### config.mk
export PLATFORM = asap7
export DESIGN_NAME = clk_div_n
export DESIGN_NICKNAME = d
export VERILOG_FILES = /design/src/rtl/clk_div_pkg.sv /design/src/rtl/clk_div_cfg.sv /design/src/rtl/clk_div_n.sv
export SDC_FILE = /design/constraint.sdc
export NUM_CORES = 1
export LEC_CHECK = 0
export ABC_AREA = 1
export ABC_CLOCK_PERIOD_IN_PS = 230
export BUFFER_PORTS_ARGS = -buffer_cell BUFx2_ASAP7_75t_R
export CAP_MARGIN = 25
export CORE_AREA = 1 1 9.2 9.4
export CORNER = BC
export CTS_BUF_LIST = BUFx8_ASAP7_75t_R
export CTS_CLUSTER_DIAMETER = 40
export DETAILED_ROUTE_END_ITERATION = 8
export DIE_AREA = 0 0 10.2 10.4
export PLACE_DENSITY = 0.73
export RECOVER_POWER = 50
export SLEW_MARGIN = 20
export SYNTH_ARGS = -nofsm -noshare
export SYNTH_HDL_FRONTEND = slang
export SYNTH_SLANG_ARGS = --single-unit
export TNS_END_PERCENT = 1
### constraint.sdc
# times in ps, capacitances in fF
create_clock -name clk -period 230 [get_ports clk]
set_input_delay 46 -clock clk [delete_from_list [all_inputs] [get_ports clk]]
set_output_delay 46 -clock clk [all_outputs]
set_load 3 [all_outputs]
### src/rtl/clk_div_pkg.sv
// Purpose: shared types and constants for the clk_div_n rate generator.
// Latency: n/a (declarations only).
// Backpressure: n/a (no flow control in this block).
package clk_div_pkg;

  typedef enum logic {
    S_IDLE = 1'b0,
    S_RUN  = 1'b1
  } state_e;

  // Smallest divisor the generator accepts; anything below is flagged on err.
  localparam int MIN_DIV = 2;

  localparam logic MODE_PULSE  = 1'b0;
  localparam logic MODE_SQUARE = 1'b1;

endpackage

### src/rtl/clk_div_cfg.sv
// Purpose: divisor/mode configuration store with shadow and active copies.
// Latency: a legal load reaches the active copy on the first commit edge at or after the load.
// Backpressure: none; a load is always accepted or rejected in its own cycle.
//
// Ports:
//   clk, reset      clock and asynchronous active-low reset
//   div_load        one-cycle strobe capturing div_val / mode_in
//   div_val         requested divisor
//   mode_in         requested mode (MODE_PULSE / MODE_SQUARE)
//   commit          high in cycles where the active copy may change (period boundary, idle, stop)
//   act_div         divisor currently driving the counter
//   act_mode        mode currently driving the output decode
//   err             one-cycle pulse, the cycle after a rejected load
module clk_div_cfg
  import clk_div_pkg::*;
#(
  parameter int WIDTH        = 8,
  parameter int DEFAULT_DIV  = 3,
  parameter int DEFAULT_MODE = 0
) (
  input  logic             clk,
  input  logic             reset,
  input  logic             div_load,
  input  logic [WIDTH-1:0] div_val,
  input  logic             mode_in,
  input  logic             commit,
  output logic [WIDTH-1:0] act_div,
  output logic             act_mode,
  output logic             err
);

  logic [WIDTH-1:0] shadow_div_q, shadow_div_d;
  logic             shadow_mode_q, shadow_mode_d;
  logic             pending_q, pending_d;
  logic [WIDTH-1:0] act_div_q, act_div_d;
  logic             act_mode_q, act_mode_d;
  logic             err_q, err_d;
  logic             load_ok;

  assign load_ok = div_load && (div_val >= WIDTH'(MIN_DIV));

  always_comb begin
    shadow_div_d  = shadow_div_q;
    shadow_mode_d = shadow_mode_q;
    pending_d     = pending_q;
    act_div_d     = act_div_q;
    act_mode_d    = act_mode_q;
    err_d         = div_load && !load_ok;

    if (load_ok) begin
      shadow_div_d  = div_val;
      shadow_mode_d = mode_in;
      pending_d     = 1'b1;
    end

    // Using the _d shadows lets a load in the commit cycle itself take effect.
    if (commit && pending_d) begin
      act_div_d  = shadow_div_d;
      act_mode_d = shadow_mode_d;
      pending_d  = 1'b0;
    end
  end

  always_ff @(posedge clk or negedge reset) begin
    if (!reset) begin
      shadow_div_q  <= WIDTH'(DEFAULT_DIV);
      shadow_mode_q <= (DEFAULT_MODE != 0);
      pending_q     <= 1'b0;
      act_div_q     <= WIDTH'(DEFAULT_DIV);
      act_mode_q    <= (DEFAULT_MODE != 0);
      err_q         <= 1'b0;
    end else begin
      shadow_div_q  <= shadow_div_d;
      shadow_mode_q <= shadow_mode_d;
      pending_q     <= pending_d;
      act_div_q     <= act_div_d;
      act_mode_q    <= act_mode_d;
      err_q         <= err_d;
    end
  end

  assign act_div  = act_div_q;
  assign act_mode = act_mode_q;
  assign err      = err_q;

endmodule

### src/rtl/clk_div_n.sv
// Purpose: runtime-programmable divide-by-N pulse / square-wave generator (Moore FSM).
// Latency: y is high in the first cycle after the edge that samples en = 1.
// Backpressure: none; config changes are deferred to period boundaries, never stalled.
//
// Ports:
//   clk, reset      clock and asynchronous active-low reset
//   en              run enable; low returns to idle with the phase cleared
//   div_load        one-cycle strobe capturing div_val / mode_in
//   div_val         requested divisor N (legal range 2 .. 2^WIDTH-1)
//   mode_in         0 = one pulse per period, 1 = near-50% square wave
//   y               divided output, decoded from registered state
//   tick            high in the last cycle of every period
//   err             one-cycle pulse after a rejected load
module clk_div_n
  import clk_div_pkg::*;
#(
  parameter int WIDTH        = 8,
  parameter int DEFAULT_DIV  = 3,
  parameter int DEFAULT_MODE = 0
) (
  input  logic             clk,
  input  logic             reset,
  input  logic             en,
  input  logic             div_load,
  input  logic [WIDTH-1:0] div_val,
  input  logic             mode_in,
  output logic             y,
  output logic             tick,
  output logic             err
);

  state_e           state_q, state_d;
  logic [WIDTH-1:0] cnt_q, cnt_d;
  logic [WIDTH-1:0] act_div;
  logic             act_mode;
  logic             last_cnt;
  logic             commit;
  logic [WIDTH:0]   sq_high;

  assign last_cnt = (cnt_q == (act_div - WIDTH'(1)));
  assign tick     = (state_q == S_RUN) && last_cnt;

  // Config may only change where it cannot cut a period short: while idle,
  // at the wrap, or on the edge that stops the generator.
  assign commit = (state_q == S_IDLE) || tick || !en;

  // High-phase length ceil(N/2); one extra bit so N = 2^WIDTH-1 cannot overflow.
  assign sq_high = ({1'b0, act_div} + (WIDTH + 1)'(1)) >> 1;

  clk_div_cfg #(
    .WIDTH        (WIDTH),
    .DEFAULT_DIV  (DEFAULT_DIV),
    .DEFAULT_MODE (DEFAULT_MODE)
  ) u_cfg (
    .clk      (clk),
    .reset    (reset),
    .div_load (div_load),
    .div_val  (div_val),
    .mode_in  (mode_in),
    .commit   (commit),
    .act_div  (act_div),
    .act_mode (act_mode),
    .err      (err)
  );

  always_comb begin
    state_d = state_q;
    cnt_d   = cnt_q;
    case (state_q)
      S_IDLE: begin
        cnt_d = '0;
        if (en) begin
          state_d = S_RUN;
        end
      end
      S_RUN: begin
        if (!en) begin
          state_d = S_IDLE;
          cnt_d   = '0;
        end else if (last_cnt) begin
          cnt_d = '0;
        end else begin
          cnt_d = cnt_q + WIDTH'(1);
        end
      end
    endcase
  end

  always_ff @(posedge clk or negedge reset) begin
    if (!reset) begin
      state_q <= S_IDLE;
      cnt_q   <= '0;
    end else begin
      state_q <= state_d;
      cnt_q   <= cnt_d;
    end
  end

  always_comb begin
    y = 1'b0;
    if (state_q == S_RUN) begin
      case (act_mode)
        MODE_PULSE:  y = (cnt_q == '0);
        MODE_SQUARE: y = ({1'b0, cnt_q} < sq_high);
      endcase
    end
  end

endmodule
==> impl_metrics.env <==
export IMPL_grt_usage=0.0693
export IMPL_critPathKind="register to output port"
export IMPL_hold_class="input pin to register"
export IMPL_clock_path_buffers=2
export IMPL_finalCritPeriodShare=1.22
export IMPL_synth_compound_area_frac=0.168
export IMPL_setup_tns_final_ps=-208
export IMPL_gp_congestion=0.560
export IMPL_p_seq_frac=0.272
export IMPL_ant_nets=0
export IMPL_first_pass_iters=3
export IMPL_grt_pass1_wl_um=946
export IMPL_dieArea_um2=106
export IMPL_layout_nets=327
export IMPL_fp_dieH_um=10.4
export IMPL_overflow=0
export IMPL_drc=0
export IMPL_postSynthCellCount=237
export IMPL_coreArea_um2=66.0
export IMPL_switching_share=0.385
export IMPL_max_stage_delay_ps=47
export IMPL_areaGrowthSynthToFinish_pct=23.7
export IMPL_status="finished, violations left"
export IMPL_synthAdderAreaFrac=0
export IMPL_period_needed_ps=279
export IMPL_cp_start_kind="register"
export IMPL_place_area_um2=39.2
export IMPL_use_m4=0.0208
export IMPL_power_switching_w=0.000240
export IMPL_viasPerCell=5.79
export IMPL_powerDensity_nw_per_um2=15400
export IMPL_layout_commonest_cell="INVx1"
export IMPL_drive_above_1_share=0.317
export IMPL_wire_per_inst_um=1.46
export IMPL_cts_sinks=29
export IMPL_tightestPinTransition_ps=99.1
export IMPL_rsz0062_at_grt="true"
export IMPL_synth_xor_area_frac=0.0540
export IMPL_row_count=30
export IMPL_skew_ps=1.60
export IMPL_critPathSlowestCell="DFFASRHQNx1"
export IMPL_async_reset_ff_frac=1.00
export IMPL_ys_flop_type="DFFASRHQNx1"
export IMPL_leakage_nw=23.0
export IMPL_worst_slack_ps=-49.5
export IMPL_critPathArrivalTime_ps=233
export IMPL_end_kind="output port"
export IMPL_initial_utilization=0.495
export IMPL_critPathMaxFanout=3
export IMPL_pwr_share_comb=0.450
export IMPL_wl_um=546
export IMPL_vias=2170
export IMPL_p_int_w=0.000383
export IMPL_irDropWorstVdd_v=0.00387
export IMPL_grt_use_m3=0.154
export IMPL_use_m2=0.143
export IMPL_critical_path_buf_inv_count=1
export IMPL_ys_ff_latch=29
export IMPL_cts_tree="done"
export IMPL_dp_final_hpwl_um=453
export IMPL_numCtsBuffers=5
export IMPL_grt_pass1_vias=2186
export IMPL_htreeDepth=2
export IMPL_path_clk_slew_ps=10
export IMPL_yosysSeqAreaShare=0.336
export IMPL_cp_top_family="simple AND/OR/NAND/NOR gates"
export IMPL_synth_area_um2=32.7
export IMPL_dieWidth_um=10.2
export IMPL_synth_comb_area_leader="simple AND/OR/NAND/NOR gates"
export IMPL_syn_area_per_cell_um2=0.138
export IMPL_crit_chain="NOR2x1 -> NAND3x1 -> NOR2x1 -> AND2x2 -> NAND2x1 -> AND2x2 -> OAI21x1 -> OAI21x1 -> AOI21x1 -> BUFx3"
export IMPL_max_freq_mhz=3580
export IMPL_clock_latency_ps=35
export IMPL_synth_warnings=1
export IMPL_pin_count=16
export IMPL_ys_types=29
export IMPL_diodes=0
export IMPL_layout_common_cells="INVx1 (32), BUFx3 (30), NOR2x1 (29), DFFASRHQNx1 (29), TIEHIx1 (29)"
export IMPL_worstPathRequired_ps=184
export IMPL_drtIter0Drc=40
export IMPL_synthSimpleGateAreaFrac=0.365
export IMPL_cts_root_buf="BUFx8"
export IMPL_grt_max_degree=30
export IMPL_final_area_um2=40.4
export IMPL_hold_violations=0
export IMPL_portBuffers=15
export IMPL_maxSlewViolCount=0
export IMPL_violations="setup timing"
export IMPL_drv_cap=0
export IMPL_pwr_share_clk=0.278
export IMPL_slew_headroom=0.690
export IMPL_setup_viol=15
export IMPL_grt_busiest_layer="M3"
export IMPL_ctsHoldBuffers=0
final cells by class:
class | instances | area [um2]
clock inverter | 3 | 0.160
multi-input combinational | 165 | 19.2
tie | 29 | 1.27
fill | 354 | 25.6
timing repair buffer | 49 | 4.45
clock buffer | 5 | 0.875
sequential | 29 | 11.0
tap | 60 | 1.75
inverter | 35 | 1.69
repair_timing:
item / CTS / global route
gates resized for setup: 3 / 0
setup endpoints to repair: 20 / 20
setup buffers: 1 / 0
pin swaps: 9 / 2
per-layer routing:
metal	share of wire	wire length [um]
M2	0.36	196
M3	0.55	301
M4	0.073	40
M5	0.013	7
M6	0	0
M7	0	0
cells in the mapped netlist (2+ instances only):
library cell / count / area share
NOR2x1: 30 / 0.080
AND3x1: 3 / 0.0080
OA21x2: 2 / 0.0062
DFFASRHQNx1: 29 / 0.34
INVx1: 31 / 0.041
NOR2x2: 2 / 0.0089
NAND3x2: 2 / 0.018
AND3x4: 6 / 0.037
BUFx6f: 3 / 0.013
AND2x2: 9 / 0.024
AO21x1: 16 / 0.043
INVx2: 2 / 0.0036
NAND2x1: 23 / 0.062
BUFx3: 3 / 0.0080
AOI21x1: 10 / 0.036
NAND2x2: 7 / 0.031
XOR2x2: 10 / 0.049
NAND3x1: 16 / 0.079
OAI21x1: 22 / 0.079
OR4x1: 2 / 0.0062
flip-flops by register name (all words and copies together), names as in the netlist:
signal,cells
cnt_q,8
u_cfg.shadow_div_q,8
state_q,1
u_cfg.err,1
u_cfg.pending_q,1
u_cfg.shadow_mode_q,1
u_cfg.act_mode,1
u_cfg.act_div,8
cell families (layout without fill, tap and decap cells):
family | Yosys count | in the layout
other | 1 | 29
AO/OA/AOI/OAI | 51 | 51
flip-flops | 29 | 29
XOR/XNOR | 11 | 11
buffers and inverters | 42 | 92
AND/OR/NAND/NOR | 103 | 103
per-stage QoR:
stage	total power, W	setup WS [ps]	std cells	util	hold slack, ps
final	0.000623	-49.5	375	0.612	11.8
after global routing	0.000644	-56.3	375	0.612	11.3
after CTS	0.000625	-48.8	375	0.612	11.9
after detailed placement	0.000449	-11.9	366	0.594	49.2
after global placement	0.000446	-8.03	366	0.594	49.3
after floorplan	0.000394	-20.9	265	-	20.2
path summary, 6_finish.rpt:
kind / startpoint / endpoint / slack (ps) / depth (start not counted)
max: u_cfg.act_div[1] / y / -49 / 10
min: en / state_q / 12 / 1
max reg2reg: u_cfg.act_div[0] / cnt_q[0] / -16 / 13
min reg2reg: u_cfg.act_mode / u_cfg.act_mode / 54 / 3
max in group asynchronous: reset / u_cfg.act_div[1] / 161 / 1
min in group asynchronous: reset / u_cfg.shadow_div_q[2] / 27 / 1
power by group through the flow:
stage / Clock (W) / Sequential [W] / Combinational (W)
floorplan: 0 / 0.000174 / 0.000220
global placement: 0 / 0.000172 / 0.000274
detailed placement: 0 / 0.000172 / 0.000276
CTS: 0.000174 / 0.000170 / 0.000281
global route: 0.000180 / 0.000171 / 0.000293
finish: 0.000173 / 0.000170 / 0.000280
(Power assumes the default switching activity.)
